[config.mk]
export PLATFORM = asap7
export DESIGN_NAME = cache_ctrl
export DESIGN_NICKNAME = d
export VERILOG_FILES = /design/src/rtl/cache_pkg.sv /design/src/rtl/sat_counter.sv /design/src/rtl/cache_ctrl.sv
export SDC_FILE = /design/constraint.sdc
export NUM_CORES = 1
export LEC_CHECK = 0
export ABC_AREA = 1
export BUFFER_PORTS_ARGS = -buffer_cell BUFx2_ASAP7_75t_R
export CORE_UTILIZATION = 52
export CORNER = BC
export CTS_CLUSTER_DIAMETER = 8
export DETAILED_ROUTE_END_ITERATION = 7
export PLACE_DENSITY = 0.82
export SYNTH_ARGS = -nofsm -noshare
export SYNTH_HDL_FRONTEND = slang
export SYNTH_HIERARCHICAL = 1
export SYNTH_MINIMUM_KEEP_SIZE = 0
export SYNTH_SLANG_ARGS = --single-unit
export TNS_END_PERCENT = 100
[constraint.sdc]
# times in ps, capacitances in fF
create_clock -name clk -period 290 [get_ports clk]
set_input_delay 29 -clock clk [delete_from_list [all_inputs] [get_ports clk]]
set_output_delay 29 -clock clk [all_outputs]
set_load 1 [all_outputs]
[src/rtl/cache_pkg.sv]
// Shared types and default widths for the blocking write-through cache controller.
package cache_pkg;

  localparam int unsigned AddressWidthDefault = 32;
  localparam int unsigned DataWidthDefault    = 32;
  localparam int unsigned CntWidthDefault     = 16;

  typedef enum logic [1:0] {
    IDLE,
    REFILL,
    RESP,
    WRITE
  } state_e;

endpackage

[src/rtl/sat_counter.sv]
// Saturating up-counter: holds at all-ones instead of wrapping.
module sat_counter #(
  parameter int unsigned WIDTH = 16
) (
  input  logic             clk,
  input  logic             rst,
  input  logic             inc,
  output logic [WIDTH-1:0] count
);

  logic [WIDTH-1:0] count_q;

  always_ff @(posedge clk or negedge rst) begin
    if (!rst) begin
      count_q <= '0;
    end else if (inc && (count_q != {WIDTH{1'b1}})) begin
      count_q <= count_q + 1'b1;
    end
  end

  assign count = count_q;

endmodule

[src/rtl/cache_ctrl.sv]
// Blocking cache controller: zero-latency load hits, refill on load miss,
// write-through stores without allocation, saturating hit/miss statistics.
module cache_ctrl
  import cache_pkg::*;
#(
  parameter int unsigned ADDRESS_WIDTH = AddressWidthDefault,
  parameter int unsigned DATA_WIDTH    = DataWidthDefault,
  parameter int unsigned CNT_WIDTH     = CntWidthDefault
) (
  input  logic                     clk,
  input  logic                     rst,
  input  logic                     cpu_req,
  input  logic                     cpu_we,
  input  logic [ADDRESS_WIDTH-1:0] cpu_addr,
  input  logic [DATA_WIDTH-1:0]    cpu_wd,
  output logic                     cpu_stall,
  output logic [DATA_WIDTH-1:0]    cpu_rdata,
  input  logic                     cache_hit,
  input  logic [DATA_WIDTH-1:0]    cache_rdata,
  output logic                     fill_en,
  output logic [ADDRESS_WIDTH-1:0] fill_addr,
  output logic [DATA_WIDTH-1:0]    fill_data,
  output logic                     mem_req,
  output logic                     mem_we,
  output logic [ADDRESS_WIDTH-1:0] mem_addr,
  output logic [DATA_WIDTH-1:0]    mem_wd,
  input  logic                     mem_ready,
  input  logic [DATA_WIDTH-1:0]    mem_rdata,
  output logic [CNT_WIDTH-1:0]     hit_count,
  output logic [CNT_WIDTH-1:0]     miss_count
);

  state_e                   state_q;
  logic [ADDRESS_WIDTH-1:0] addr_q;
  logic [DATA_WIDTH-1:0]    wd_q;
  logic                     hit_q;
  logic [DATA_WIDTH-1:0]    refill_q;
  logic                     hit_inc;
  logic                     miss_inc;

  always_ff @(posedge clk or negedge rst) begin
    if (!rst) begin
      state_q  <= IDLE;
      addr_q   <= '0;
      wd_q     <= '0;
      hit_q    <= 1'b0;
      refill_q <= '0;
    end else begin
      case (state_q)
        IDLE: begin
          if (cpu_req) begin
            addr_q <= cpu_addr;
            if (cpu_we) begin
              wd_q    <= cpu_wd;
              hit_q   <= cache_hit;
              state_q <= WRITE;
            end else if (!cache_hit) begin
              state_q <= REFILL;
            end
          end
        end
        REFILL: begin
          if (mem_ready) begin
            refill_q <= mem_rdata;
            state_q  <= RESP;
          end
        end
        RESP:    state_q <= IDLE;
        WRITE:   if (mem_ready) state_q <= IDLE;
        default: state_q <= IDLE;
      endcase
    end
  end

  // Outputs decode from the registered state so reset drops mem_req without a clock.
  always_comb begin
    cpu_stall = 1'b0;
    cpu_rdata = cache_rdata;
    fill_en   = 1'b0;
    fill_addr = addr_q;
    fill_data = mem_rdata;
    mem_req   = 1'b0;
    mem_we    = 1'b0;
    mem_addr  = addr_q;
    mem_wd    = wd_q;
    hit_inc   = 1'b0;
    miss_inc  = 1'b0;
    case (state_q)
      IDLE: begin
        cpu_stall = cpu_req & (cpu_we | ~cache_hit);
        hit_inc   = cpu_req & ~cpu_we & cache_hit;
        miss_inc  = cpu_req & ~cpu_we & ~cache_hit;
      end
      REFILL: begin
        cpu_stall = 1'b1;
        mem_req   = 1'b1;
        fill_en   = mem_ready;
      end
      RESP: begin
        cpu_rdata = refill_q;
      end
      WRITE: begin
        cpu_stall = ~mem_ready;
        mem_req   = 1'b1;
        mem_we    = 1'b1;
        fill_en   = mem_ready & hit_q;
        fill_data = wd_q;
      end
      default: ;
    endcase
  end

  sat_counter #(
    .WIDTH(CNT_WIDTH)
  ) u_hit_counter (
    .clk  (clk),
    .rst  (rst),
    .inc  (hit_inc),
    .count(hit_count)
  );

  sat_counter #(
    .WIDTH(CNT_WIDTH)
  ) u_miss_counter (
    .clk  (clk),
    .rst  (rst),
    .inc  (miss_inc),
    .count(miss_count)
  );

endmodule
[asap7_excerpts/config.mk]
# Excerpt of asap7/config.mk
# The design's config.mk overrides what is set with ?=.
export DONT_USE_CELLS          = *x1p*_ASAP7* *xp*_ASAP7*
export DONT_USE_CELLS          += SDF* ICG*
export MIN_ROUTING_LAYER       ?= M2
export MIN_CLK_ROUTING_LAYER   ?= M4
export MAX_ROUTING_LAYER       ?= M7
[asap7_excerpts/tech.lef]
# Excerpt of asap7/lef/asap7_tech_1x_201209.lef
LAYER M2
  TYPE ROUTING ;
  DIRECTION HORIZONTAL ;
  WIDTH 0.018 ;
  PITCH 0.045 0.036 ;
END M2
LAYER M3
  TYPE ROUTING ;
  DIRECTION VERTICAL ;
  PITCH 0.036 ;
  WIDTH 0.018 ;
END M3
LAYER M4
  TYPE ROUTING ;
  DIRECTION HORIZONTAL ;
  PITCH 0.048 ;
  WIDTH 0.024 ;
END M4
LAYER M5
  TYPE ROUTING ;
  DIRECTION VERTICAL ;
  PITCH 0.048 ;
  WIDTH 0.024 ;
END M5
LAYER M6
  TYPE ROUTING ;
  DIRECTION HORIZONTAL ;
  PITCH 0.064 ;
  WIDTH 0.032 ;
END M6
LAYER M7
  TYPE ROUTING ;
  DIRECTION VERTICAL ;
  PITCH 0.064 ;
  WIDTH 0.032 ;
  TYPE ROUTING ;
  DIRECTION VERTICAL ;
END M7
# Excerpt of asap7/lef/asap7sc7p5t_28_R_1x_220121a.lef
SITE asap7sc7p5t
  CLASS CORE ;
  SIZE 0.054 BY 0.270 ;
END asap7sc7p5t
[asap7_excerpts/setRC.tcl]
# Excerpt of asap7/setRC.tcl
# kohm/um and fF/um, for estimates until the routed wires are extracted.
set_layer_rc -layer M2 -resistance 4.62311E-02 -capacitance 1.84542E-01
set_layer_rc -layer M3 -resistance 3.63251E-02 -capacitance 1.53955E-01
set_layer_rc -layer M4 -resistance 2.03083E-02 -capacitance 1.89434E-01
set_layer_rc -layer M5 -resistance 1.93005E-02 -capacitance 1.71593E-01
set_layer_rc -layer M6 -resistance 1.18619E-02 -capacitance 1.76146E-01
set_layer_rc -layer M7 -resistance 1.25311E-02 -capacitance 1.47030E-01
set_wire_rc -signal -resistance 3.23151E-02 -capacitance 1.73323E-01
set_wire_rc -clock -resistance 5.13971E-02 -capacitance 1.44549E-01
[asap7_excerpts/cells.lib]
/* Parts of the Liberty data used for synthesis and timing (excerpt, values as in the source). It
   holds, for a selection of cell families, the type with the most total area after synthesis of the
   first run. It also covers part of the worst setup path after synthesis of the first run. Delay
   tables are given for some arcs of that path, cut to the rows and columns near its slews and
   loads. Units and nominal conditions, the same in each file, are given once. Everything else is
   left out. */
/* asap7/lib/NLDM/asap7sc7p5t_INVBUF_RVT_FF_nldm_220122.lib.gz */
library (asap7sc7p5t_INVBUF_RVT_FF_nldm_211120) {
  delay_model : table_lookup;
  capacitive_load_unit (1,ff);
  leakage_power_unit : "1pW";
  time_unit : "1ps";
  voltage_unit : "1V";
  nom_temperature : 0;
  nom_voltage : 0.77;
  operating_conditions (PVT_0P77V_0C) {
    process : 1;
    temperature : 0;
    voltage : 0.77;
  }
  lu_table_template (delay_template_7x7_x1) {
    variable_1 : input_net_transition;
    variable_2 : total_output_net_capacitance;
  }
  cell (BUFx2_ASAP7_75t_R) {
    area : 0.0729;
    pin (Y) {
      direction : output;
      function : "A";
      timing () {
        related_pin : "A";
        timing_sense : positive_unate;
        timing_type : combinational;
        cell_rise (delay_template_7x7_x1) {
          index_1 ("40, 80");
          index_2 ("2.88, 5.76, 11.52");
          values ( \
            "23.184, 27.2907, 35.1222", \
            "28.1015, 32.3042, 40.0777" \
          );
        }
      }
    }
    pin (A) {
      direction : input;
      capacitance : 0.577042;
    }
  }
}
/* asap7/lib/NLDM/asap7sc7p5t_OA_RVT_FF_nldm_211120.lib.gz */
library (asap7sc7p5t_OA_RVT_FF_nldm_211120) {
  cell (OAI21x1_ASAP7_75t_R) {
    area : 0.11664;
    leakage_power () {
      value : 91.5746;
    }
    pin (Y) {
      direction : output;
      function : "(!A1 * !A2) + (!B)";
    }
    pin (A1) {
      direction : input;
      capacitance : 1.23921;
    }
    pin (A2) {
      direction : input;
      capacitance : 1.07892;
    }
    pin (B) {
      direction : input;
      capacitance : 1.37889;
    }
  }
}
/* asap7/lib/NLDM/asap7sc7p5t_SIMPLE_RVT_FF_nldm_211120.lib.gz */
library (asap7sc7p5t_SIMPLE_RVT_FF_nldm_250407) {
  lu_table_template (delay_template_7x7) {
    variable_1 : input_net_transition;
    variable_2 : total_output_net_capacitance;
  }
  cell (NAND2x1_ASAP7_75t_R) {
    area : 0.08748;
    cell_leakage_power : 73.0228;
    leakage_power () {
      value : 73.0228;
    }
    pin (Y) {
      direction : output;
      function : "(!A) + (!B)";
    }
    pin (A) {
      direction : input;
      capacitance : 1.07898;
    }
    pin (B) {
      direction : input;
      capacitance : 1.08055;
    }
  }
  cell (NAND3x1_ASAP7_75t_R) {
    area : 0.16038;
    pin (Y) {
      direction : output;
      function : "(!A) + (!B) + (!C)";
      timing () {
        related_pin : "B";
        timing_sense : negative_unate;
        timing_type : combinational;
        cell_rise (delay_template_7x7) {
          index_1 ("5, 10, 20, 40");
          index_2 ("5.76, 11.52");
          values ( \
            "22.9821, 38.251", \
            "24.6439, 39.953", \
            "28.0145, 43.3992", \
            "34.9429, 50.3349" \
          );
        }
      }
      timing () {
        related_pin : "C";
        timing_sense : negative_unate;
        timing_type : combinational;
        cell_rise (delay_template_7x7) {
          index_1 ("20, 40, 80");
          index_2 ("2.88, 5.76");
          values ( \
            "21.9882, 29.7872", \
            "28.7165, 36.8085", \
            "38.9206, 49.321" \
          );
        }
      }
    }
    pin (A) {
      direction : input;
      capacitance : 1.42068;
    }
    pin (B) {
      direction : input;
      capacitance : 1.38196;
    }
    pin (C) {
      direction : input;
      capacitance : 1.33341;
    }
  }
  cell (NOR2x1_ASAP7_75t_R) {
    area : 0.08748;
    cell_leakage_power : 45.8729;
    leakage_power () {
      value : 45.8729;
    }
    pin (Y) {
      direction : output;
      function : "(!A * !B)";
      timing () {
        related_pin : "B";
        timing_sense : negative_unate;
        timing_type : combinational;
        cell_fall (delay_template_7x7) {
          index_1 ("20, 40, 80");
          index_2 ("1.44, 2.88, 5.76");
          values ( \
            "11.4265, 15.6103, 22.5113", \
            "14.5169, 20.0074, 28.5541", \
            "18.6409, 25.8586, 37.1815" \
          );
        }
      }
    }
    pin (A) {
      direction : input;
      capacitance : 1.08944;
    }
    pin (B) {
      direction : input;
      capacitance : 1.10419;
    }
  }
  cell (XOR2x2_ASAP7_75t_R) {
    area : 0.16038;
    pin (Y) {
      direction : output;
      function : "(A * !B) + (!A * B)";
      timing () {
        related_pin : "A";
        timing_sense : non_unate;
        timing_type : combinational;
        cell_rise (delay_template_7x7) {
          index_1 ("10, 20");
          index_2 ("1.44, 2.88");
          values ( \
            "24.9618, 27.5928", \
            "27.5547, 30.1879" \
          );
        }
      }
    }
    pin (A) {
      direction : input;
      capacitance : 0.995826;
    }
    pin (B) {
      direction : input;
      capacitance : 1.08174;
    }
  }
}
/* asap7/lib/NLDM/asap7sc7p5t_SEQ_RVT_FF_nldm_220123.lib */
library (asap7sc7p5t_SEQ_RVT_FF_nldm_220123) {
  lu_table_template (delay_template_7x7) {
    variable_1 : input_net_transition;
    variable_2 : total_output_net_capacitance;
  }
  cell (DFFASRHQNx1_ASAP7_75t_R) {
    area : 0.37908;
    leakage_power () {
      value : 190.671;
    }
    pin (QN) {
      direction : output;
      function : "IQN";
      timing () {
        related_pin : "CLK";
        timing_sense : non_unate;
        timing_type : rising_edge;
        cell_fall (delay_template_7x7) {
          index_1 ("5, 10, 20");
          index_2 ("0.72, 1.44, 2.88");
          values ( \
            "36.5224, 40.4407, 46.7566", \
            "38.0546, 41.9779, 48.2945", \
            "40.8568, 44.7739, 51.0991" \
          );
        }
      }
    }
    pin (CLK) {
      direction : input;
      capacitance : 0.503152;
    }
    pin (D) {
      direction : input;
      capacitance : 0.623429;
    }
    pin (RESETN) {
      direction : input;
      capacitance : 0.802909;
    }
    pin (SETN) {
      direction : input;
      capacitance : 1.16446;
    }
    ff (IQN,IQNN) {
      clear : "!SETN";
      clocked_on : "CLK";
      next_state : "!D";
      preset : "!RESETN";
    }
  }
}
# Use of the excerpt's cells after synthesis of the first run
[synth_cell_usage]
columns = ["lib_cell", "n", "area_um2"]
rows = [
  ["DFFASRHQNx1", 131, 49.659],
  ["OAI21x1", 114, 13.297],
  ["NAND2x1", 146, 12.772],
  ["NOR2x1", 106, 9.273],
  ["NAND3x1", 42, 6.736],
  ["BUFx2", 60, 4.374],
  ["XOR2x2", 26, 4.170],
  ["types not in the excerpt (16)", 310, 21.156],
  ["all cells", 935, 121.437],
]

# Slew, load and delay along the worst setup path after synthesis of the first run
# No wires, ideal clock.
[synth_launch]
path_kind = "flip-flop to flip-flop"
launch_clock_arrival_ps = 0.0
[synth_path_arcs]
columns = ["lib_cell", "pins", "edge_in_out", "in_slew_ps", "load_fF", "cell_delay_ps", "out_arrival_ps"]
rows = [
  ["DFFASRHQNx1", "CLK -> QN", "rise -> fall", 0.0, 1.09, 37.0, 37.0],
  ["BUFx4f", "A -> Y", "fall -> fall", 16.8, 10.14, 21.6, 58.6],
  ["NAND3x1", "B -> Y", "fall -> rise", 16.0, 6.04, 27.4, 86.0],
  ["BUFx2", "A -> Y", "rise -> rise", 45.9, 10.80, 34.9, 120.9],
  ["NOR2x1", "B -> Y", "rise -> fall", 35.3, 3.25, 20.0, 140.9],
  ["NAND3x1", "C -> Y", "fall -> rise", 24.1, 4.60, 28.1, 169.0],
  ["NOR2x1", "B -> Y", "rise -> fall", 39.2, 3.17, 20.7, 189.7],
  ["NAND2x1", "A -> Y", "fall -> rise", 25.1, 0.92, 14.1, 203.8],
  ["XOR2x2", "A -> Y", "rise -> rise", 14.9, 0.62, 24.7, 228.5],
]
[synth_path_end]
arrival_ps = 228.5
t_required_ps = 275.3
slack_ps = 46.8

==> results of run 1 <==
[stage by stage]
step,cells,worst slack (ps)
2_1_floorplan,1063,46.8
3_3_place_gp,1445,58.8
3_5_place_dp,1445,55.3
4_1_cts,1679,11.7
5_1_grt,1679,0.667
6_report,1679,8.60
[power breakdown]
part           leakage, nW  switching (mW)  internal, mW
sequential            14.9           0.300          1.09
clock                 4.60           0.296         0.422
combinational         64.2            1.11         0.930
total                 83.7            1.71          2.44
[worst paths after layout]
| kind | start | end | slack, ps |
|---|---|---|---|
| worst min register to register | fill_addr[15]$_DFFE_PN0P_ | fill_addr[15]$_DFFE_PN0P_ | 38 |
| worst min-delay path | cache_hit | hit_q$_DFFE_PN0P_ | 2 |
| worst max register to register | state_q[0]$_DFFE_PN0P_ | u_miss_counter/count[7]$_DFFE_PN0P_ | 48 |
| max in group asynchronous | rst | refill_q[17]$_DFFE_PN0P_ | 223 |
| worst max-delay path | state_q[0]$_DFFE_PN0P_ | fill_data[27] | 9 |
| min in group asynchronous | rst | fill_addr[2]$_DFFE_PN0P_ | 10 |
[final cells by class]
type                            instances  area share
Clock buffer                           21      0.0246
Inverter                              183      0.0481
Timing Repair Buffer                  548       0.239
Sequential cell                       131       0.292
Clock inverter                         10     0.00506
Tap cell                              112      0.0192
Multi-Input combinational cell        543       0.338
Tie cell                              131      0.0337
[kinds of logic (layout without fill, tap and decap cells)]
group,count (synthesis),count (layout)
buf+inv,258,762
other cells,3,131
simple gates,327,327
flops,131,131
compound gates,190,190
xor+xnor,26,26
[what timing repair did]
item | in CTS | in global routing
setup endpoints to repair | 14 | 0
setup buffers | 2 | 0
hold buffers | 201 | 0
endpoints found under the hold margin | 134 | 0
[worst min-delay path, delay by kind of cell]
family                 cells  cell delay [ps]
and+or+nand+nor            2               19
buffers and inverters      2               26
[state kept, by name, summed over array words and instances, names as in the netlist]
signal	flops
fill_addr	32
u_miss_counter/count	16
u_hit_counter/count	16
hit_q	1
refill_q	32
state_q	2
mem_wd	32
[per-layer routing]
layer / vias up / part of all wire
M1: 3906 / -
M2: 5420 / 0.33
M3: 792 / 0.50
M4: 185 / 0.12
M5: 0 / 0.050
M6: 0 / 0
M7: - / 0
[Yosys cell counts (all sizes together)]
| cell | instances |
|---|---|
| XOR2 | 26 |
| DFFASRHQN | 131 |
| AOI21 | 5 |
| NAND3 | 42 |
| AO21 | 68 |
| AND2 | 2 |
| TIEHI | 3 |
| OA21 | 3 |
| NAND2 | 155 |
| INV | 183 |
| AND3 | 7 |
| OAI21 | 114 |
| BUF | 75 |
| NOR3 | 4 |
| NOR2 | 117 |
==> results.py, run 1 <==
metrics = {
    "setup_path": {
        "worstSetupStartpointType": "register",
        "critPathTopFamily": "flip-flops",
        "slowest_stage": "DFFASRHQNx1",
        "critical-path-max-stage-delay_ps": 72,
        "worstPathCellList": "INVx2 > NAND2x2 > BUFx6f > NOR2x1 > AO21x1 > BUFx2",
        "crit_cells": 6,
        "path_class": "reg2out",
        "cp.arrival_ps": 252,
        "crit_fanout": 36,
        "cp-end-kind": "output port",
        "r2r_cells": 7,
        "cp_num_buf_inv": 3,
        "cp.required_ps": 261,
    },
    "finish": {
        "drive_gt1_frac": 0.406,
        "diodes": 0,
        "nets": 1689,
        "multi_input_area_um2": 57.5,
        "nFillCells": 1086,
        "seq_area_um2": 49.7,
        "mostFrequentLayoutCell": "BUFx2",
        "stdcell_area_um2": 170,
        "final_core_util": 0.738,
        "layout_common_cells": "529 x BUFx2, 178 x INVx1, 145 x NAND2x1, 131 x DFFASRHQNx1, 131 x TIEHIx1",
        "synthToLayoutAreaGrowth_pct": 40.0,
    },
    "synthesis": {
        "ys_seq_area_frac": 0.409,
        "syn_inst": 935,
        "yosys_warnings": 34,
        "synth_area_leader_cell": "DFFASRHQNx1",
        "synth_top_cell_area_share": 0.409,
        "synth-simple-area-share": 0.273,
        "synth_fa_ha_area_frac": 0,
        "synth_seq_cells": 131,
        "synth_comb_area_leader": "simple AND/OR/NAND/NOR gates",
        "synth_area_leaders": "DFFASRHQNx1 41%, OAI21x1 11%, NAND2x1 11%, NOR2x1 7.6%, INVx1 6.4%",
        "synth_area_per_cell_um2": 0.130,
        "synth_xor_xnor_area_share": 0.0343,
        "syn_area_um2": 121,
        "synth_cell_types": 23,
        "synth_compound_area_frac": 0.166,
    },
    "timing": {
        "fin_setup_tns_ps": 0,
        "finalCritPeriodShare": 0.970,
        "clock-skew-final_ps": 4.13,
        "rsz0062_at_grt": "false",
        "fmax_mhz": 3550,
        "slew_violations": 0,
        "whs_ps": 2.11,
        "period_needed_ps": 281,
        "worst_slew_pin_slew_ps": 164,
        "final_hold_viol_count": 0,
        "setup_viol_count_final": 0,
        "relSlewSlack": 0.487,
    },
    "power_and_ir_drop": {
        "power_mw": 4.15,
        "leakagePower_nw": 83.7,
        "vdd_drop_max_v": 0.00895,
        "power_density_nw_per_um2": 24400,
    },
    "global_route": {
        "grt_pass1_vias": 10000,
        "grt_max_degree": 71,
        "busiest_layer": "M2",
        "grt_use_m3": 0.266,
        "groute.layer.m4.usage": 0.0454,
        "grt_pass1_wl_um": 4940,
        "grt_overflow": 0,
        "grt.total_usage": 0.127,
        "grt_util_m2": 0.269,
    },
    "outcome": {
        "status": "completed",
    },
    "placed_design": {
        "port_buffers": 329,
        "dp.final_hpwl_um": 2230,
        "place.gp.congestion": 0.557,
        "place_area_um2": 150,
    },
    "routing": {
        "drtAntennaViolNets": 0,
        "route.m4.wl_um": 376,
        "first_pass_iters": 4,
        "wl_m2_um": 1020,
        "drt-vias-per-instance": 6.14,
        "route.m3.wl_um": 1570,
        "drc": 0,
        "wirelength_um": 3130,
        "wl_per_cell_um": 1.86,
        "vias": 10300,
        "drt_iter0_drc": 201,
    },
    "cts": {
        "cts-root-buf": "BUFx4",
        "cts_resized": 0,
        "cts_buffer_depth": 2,
        "cts_max_level": 4,
        "cts.sinks": 131,
        "path_clk_slew_ps": 10,
        "cts_buffers": 17,
        "cts_tree": "done",
        "worstSkewPairLatency_ps": 61,
    },
    "min_path": {
        "hp-class": "in2reg",
        "min_delay_path_depth": 4,
    },
    "die": {
        "num_rows": 56,
        "core_area_um2": 230,
        "die_w_um": 17.3,
        "dieArea_um2": 299,
        "initial_core_util": 0.527,
        "pin_count": 330,
        "die_y_um": 17.3,
    },
    "job": {
        "drv_cap": 0,
    },
}
Note: power is estimated with default switching activity, not from simulation.
==> run 2: changes to the inputs <==
Settings changed: CELL_PAD_IN_SITES_DETAIL_PLACEMENT set to 1, CELL_PAD_IN_SITES_GLOBAL_PLACEMENT set to 2, CORE_UTILIZATION 52 to 32, CTS_CLUSTER_DIAMETER 8 to 30, PLACE_DENSITY 0.82 to unset, PLACE_DENSITY_LB_ADDON set to 0.1.
==> run 2 against run 1 <==
Effect of this change: combinational power is essentially flat; register-to-register slack worse by 38 ps; sequential power is essentially flat; clock power grew 4.9%; clock skew decreased by 0.15 ps; via count decreased by 2.2%; non-clock buffer count rose by 40.
==> results.py, run 2 (synthesis gave the netlist of run 1 again) <==
metrics = {
    "power_and_ir_drop": {
        "vdd_drop_max_v": 0.00558,
        "power_mw": 4.21,
        "leakagePower_nw": 87.0,
        "power_density_nw_per_um2": 24100,
    },
    "cts": {
        "cts_max_level": 4,
        "cts_tree": "done",
        "path_clk_slew_ps": 11,
        "worstSkewPairLatency_ps": 63,
        "cts.sinks": 131,
        "cts_buffer_depth": 2,
        "cts-root-buf": "BUFx4",
        "cts_buffers": 17,
    },
    "routing": {
        "wirelength_um": 3400,
        "vias": 10100,
        "wl_per_cell_um": 1.94,
        "drc": 0,
        "drt_iter0_drc": 118,
        "drtAntennaViolNets": 0,
        "first_pass_iters": 4,
        "drt-vias-per-instance": 5.76,
    },
    "die": {
        "dieArea_um2": 461,
        "die_y_um": 21.5,
        "initial_core_util": 0.326,
        "core_area_um2": 373,
        "pin_count": 330,
        "num_rows": 71,
        "die_w_um": 21.5,
    },
    "timing": {
        "finalCritPeriodShare": 0.965,
        "relSlewSlack": 0.507,
        "worst_slew_pin_slew_ps": 158,
        "fin_setup_tns_ps": 0,
        "clock-skew-final_ps": 3.98,
        "fmax_mhz": 3570,
        "setup_viol_count_final": 0,
        "rsz0062_at_grt": "false",
        "slew_violations": 0,
        "period_needed_ps": 280,
        "final_hold_viol_count": 0,
    },
    "min_path": {
        "hp-class": "in2reg",
        "min_delay_path_depth": 5,
    },
    "setup_path": {
        "worstSetupStartpointType": "register",
        "crit_fanout": 61,
        "cp-end-kind": "register",
        "cp.arrival_ps": 333,
        "path_class": "reg2reg",
        "r2r_cells": 8,
        "cp.required_ps": 343,
    },
    "finish": {
        "final_cell_count_no_fill": 1750,
        "stdcell_area_um2": 175,
        "nets": 1729,
        "synthToLayoutAreaGrowth_pct": 43.8,
        "layout_common_cells": "571 x BUFx2, 178 x INVx1, 145 x NAND2x1, 131 x DFFASRHQNx1, 131 x TIEHIx1",
        "drive_gt1_frac": 0.424,
        "diodes": 0,
        "mostFrequentLayoutCell": "BUFx2",
        "nFillCells": 2732,
    },
    "global_route": {
        "grt_max_degree": 98,
        "grt.total_usage": 0.0900,
        "grt_overflow": 0,
        "grt_pass1_wl_um": 5250,
        "grt_pass1_vias": 10100,
    },
    "placed_design": {
        "place.gp.congestion": 0.553,
        "place_area_um2": 151,
        "port_buffers": 329,
        "dp.cells": 1475,
        "dp.final_hpwl_um": 2550,
    },
    "job": {
        "drv_cap": 0,
    },
    "outcome": {
        "status": "completed",
    },
}
==> run 2: area by class of cell <==
class	instances	area (um^2)	share of cell area
tie cells	131	5.73	0.0328
inverters	183	8.18	0.0469
multi-input cells	543	57.7	0.331
clock inverters	6	0.481	0.00276
clock buffers	26	4.81	0.0276
repair buffers	588	43.9	0.251
flip-flops and latches	131	49.7	0.284
well taps	142	4.14	0.0237
==> run 2: path summary, 6_finish.rpt <==
path / from / slack, ps / to
worst max-delay path: state_q[0]$_DFFE_PN0P_ / 10 / fill_addr[27]$_DFFE_PN0P_
worst min-delay path: mem_rdata[3] / 4 / refill_q[3]$_DFFE_PN0P_
worst max register to register: state_q[0]$_DFFE_PN0P_ / 10 / fill_addr[27]$_DFFE_PN0P_
worst min register to register: fill_addr[30]$_DFFE_PN0P_ / 38 / fill_addr[30]$_DFFE_PN0P_
max in group asynchronous: rst / 190 / refill_q[8]$_DFFE_PN0P_
min in group asynchronous: rst / 7 / fill_addr[9]$_DFFE_PN0P_
==> run 2: per-stage QoR <==
stage	setup slack (ps)	utilization	hold slack, ps
floorplan	46.8	-	12.1
global placement	53.4	0.405	38.0
finish	10.2	0.468	3.73
CTS	20.9	0.467	0.00193
global route	2.50	0.468	0.126
detailed placement	51.7	0.405	38.1
==> run 2: what timing repair did <==
item	in CTS	in global routing
hold buffers	240	0
gates resized for setup	0	6
setup endpoints to repair	32	9
hold endpoints to repair	131	0
setup buffers	2	0
==> run 2: worst max-delay path: stages, from the launching register on <==
cell and delay [ps]:
DFFASRHQNx1 54, BUFx3 26, NAND2x2 15, NOR2x2 10, BUFx6f 26, BUFx16f 35
NAND2x1 23, BUFx2 18, OAI21x1 7
==> run 2: per-layer routing <==
layer	global-route usage	routed length [um]
M2	0.203	1350
M3	0.172	1540
M4	0.0362	327
M5	0.0325	181
M6	0	0
M7	0	0
==> run 2: power by group <==
part,internal (mW),switching [mW],total [mW]
combinational,0.954,1.12,2.07
sequential,1.09,0.290,1.38
clock,0.465,0.289,0.754
total,2.51,1.70,4.21
==> run 3: changes to the inputs <==
--- a/config.mk
+++ b/config.mk
@@ -8,4 +8,5 @@
 export ABC_AREA = 1
 export BUFFER_PORTS_ARGS = -buffer_cell BUFx2_ASAP7_75t_R
+export CAP_MARGIN = 20
 export CELL_PAD_IN_SITES_DETAIL_PLACEMENT = 1
 export CELL_PAD_IN_SITES_GLOBAL_PLACEMENT = 2
==> constraint.sdc (replaced) <==
# times in ps, capacitances in fF
create_clock -name clk -period 290 [get_ports clk]
set_input_delay 29 -clock clk [delete_from_list [all_inputs] [get_ports clk]]
set_output_delay 29 -clock clk [all_outputs]
set_load 2 [all_outputs]
==> run 3 against run 2 <==
Effect of this change: non-clock buffer count increased by 3; largest power group unchanged; power increased by 3.8%; critical path type unchanged; register-to-register slack about the same.
==> results.py, run 3 (synthesis gave the netlist of run 1 again) <==
metrics = {
    "timing": {
        "period_needed_ps": 281,
        "worst_slew_pin_slew_ps": 157,
        "finalCritPeriodShare": 0.969,
        "relSlewSlack": 0.510,
        "fmax_mhz": 3560,
        "setup_viol_count_final": 0,
        "clock-skew-final_ps": 4.14,
        "final_hold_viol_count": 0,
        "worst_slack_ps": 9.06,
        "rsz0062_at_grt": "true",
        "slew_violations": 0,
        "fin_setup_tns_ps": 0,
        "whs_ps": 3.31,
    },
    "finish": {
        "multi_input_area_um2": 57.5,
        "diodes": 0,
        "mostFrequentLayoutCell": "BUFx2",
        "final_cell_count_no_fill": 1753,
        "layout_common_cells": "574 x BUFx2, 178 x INVx1, 145 x NAND2x1, 131 x DFFASRHQNx1, 131 x TIEHIx1",
        "stdcell_area_um2": 174,
        "nets": 1732,
        "synthToLayoutAreaGrowth_pct": 43.7,
        "final_core_util": 0.468,
        "seq_area_um2": 49.7,
        "nFillCells": 2708,
        "drive_gt1_frac": 0.422,
    },
    "min_path": {
        "hold_start": "mem_rdata[24]",
        "hp-class": "in2reg",
    },
    "setup_path": {
        "startpoint": "state_q[0]$_DFFE_PN0P_",
        "slowest_stage": "DFFASRHQNx1",
        "cp-end-kind": "register",
        "r2r_cells": 8,
        "r2r_setup_slack_ps": 9,
        "path_class": "reg2reg",
        "regToRegStartpoint": "state_q[0]$_DFFE_PN0P_",
        "cp.required_ps": 344,
        "timing.rr.end": "fill_addr[27]$_DFFE_PN0P_",
        "cp.arrival_ps": 335,
        "cp-endpoint": "fill_addr[27]$_DFFE_PN0P_",
        "crit_fanout": 62,
        "critical-path-max-stage-delay_ps": 54,
        "worstSetupStartpointType": "register",
        "worstPathCellList": "BUFx3 > NAND2x2 > NOR2x2 > BUFx6f > BUFx16f > NAND2x1 > BUFx2 > OAI21x1",
    },
    "routing": {
        "vias": 10100,
        "drc": 0,
        "route.m3.wl_um": 1520,
        "wl_per_cell_um": 1.94,
        "wl_m2_um": 1370,
        "drtAntennaViolNets": 0,
        "wirelength_um": 3390,
        "drt_iter0_drc": 145,
        "first_pass_iters": 3,
        "route.m4.wl_um": 328,
        "drt-vias-per-instance": 5.75,
    },
    "die": {
        "num_rows": 71,
        "pin_count": 330,
        "dieArea_um2": 461,
        "die_y_um": 21.5,
        "die_w_um": 21.5,
        "core_area_um2": 373,
        "initial_core_util": 0.326,
    },
    "global_route": {
        "grt.total_usage": 0.0897,
        "grt_pass1_wl_um": 5250,
        "grt_max_degree": 98,
        "grt_overflow": 0,
        "grt_pass1_vias": 10100,
    },
    "power_and_ir_drop": {
        "p_int_mw": 2.52,
        "vdd_drop_max_v": 0.00529,
        "combPwrFrac": 0.509,
        "p_switching_mw": 1.85,
        "power_density_nw_per_um2": 25000,
        "clkPwrFrac": 0.175,
        "seq_power_share": 0.316,
        "power_mw": 4.37,
        "p_sw_frac": 0.423,
        "leakagePower_nw": 86.9,
    },
    "placed_design": {
        "port_buffers": 329,
        "place.gp.congestion": 0.556,
        "dp_slack_ps": 51.3,
        "dp.final_hpwl_um": 2550,
        "place_area_um2": 151,
        "dp.cells": 1475,
    },
    "cts": {
        "path_clk_slew_ps": 11,
        "cts_buffer_depth": 2,
        "worstSkewPairLatency_ps": 64,
        "cts_tree": "done",
        "cts_max_level": 4,
        "cts_buffers": 17,
        "cts.sinks": 131,
        "cts-root-buf": "BUFx4",
    },
    "outcome": {
        "status": "completed",
    },
    "job": {
        "drv_cap": 0,
    },
}
run 3: changes by cell type in the layout (fill, tap and decap cells not counted):
cell    change
BUFx10      -1
BUFx12      +1
BUFx2       +3
BUFx3       +2
BUFx6f      -2
INVx4       +1
INVx5       -1
NOR2x1      +4
NOR2x2      -4
run 3: cell type report:
cell class                      count  share of cell area
Clock buffer                       26              0.0279
Clock inverter                      6             0.00267
Inverter                          183              0.0469
Multi-Input combinational cell    543               0.330
Sequential cell                   131               0.285
Tap cell                          142              0.0237
Tie cell                          131              0.0328
Timing Repair Buffer              591               0.252
run 3: worst min path at each step:
stage                                endpoint  cells past startpoint
floorplan            fill_addr[0]$_DFFE_PN0P_                      0
global placement    fill_addr[16]$_DFFE_PN0P_                      1
detailed placement  fill_addr[19]$_DFFE_PN0P_                      1
CTS                 fill_addr[23]$_DFFE_PN0P_                      5
global route         fill_addr[4]$_DFFE_PN0P_                      5
finish               refill_q[24]$_DFFE_PN0P_                      5
run 3: what timing repair did:
action	in CTS	in global routing
endpoints found under the setup margin	53	3
setup buffers	2	0
hold buffers	240	3
hold endpoints to repair	132	3
resized for setup	0	1
run 3: worst max-delay path, delay by kind of cell, from the launching register on:
kind | cells | cell delay (ps)
buffers and inverters | 4 | 105
DFF | 1 | 54
and+or+nand+nor | 3 | 47
AOI/OAI and AO/OA | 1 | 7
run 3: power by group through the flow:
stage,logic (mW),clock network (mW),registers [mW]
floorplan,1.59,0,1.35
global placement,2.12,0,1.40
detailed placement,2.13,0,1.40
CTS,2.24,0.778,1.38
global route,2.34,0.800,1.40
finish,2.22,0.766,1.38
run 3: routing by layer:
metal / global-route usage / vias up
M6: 0 / 2
M3: 0.168 / 511
M5: 0.0318 / 2
M2: 0.205 / 5381
M7: 0 / -
M4: 0.0381 / 195
M1: - / 3993
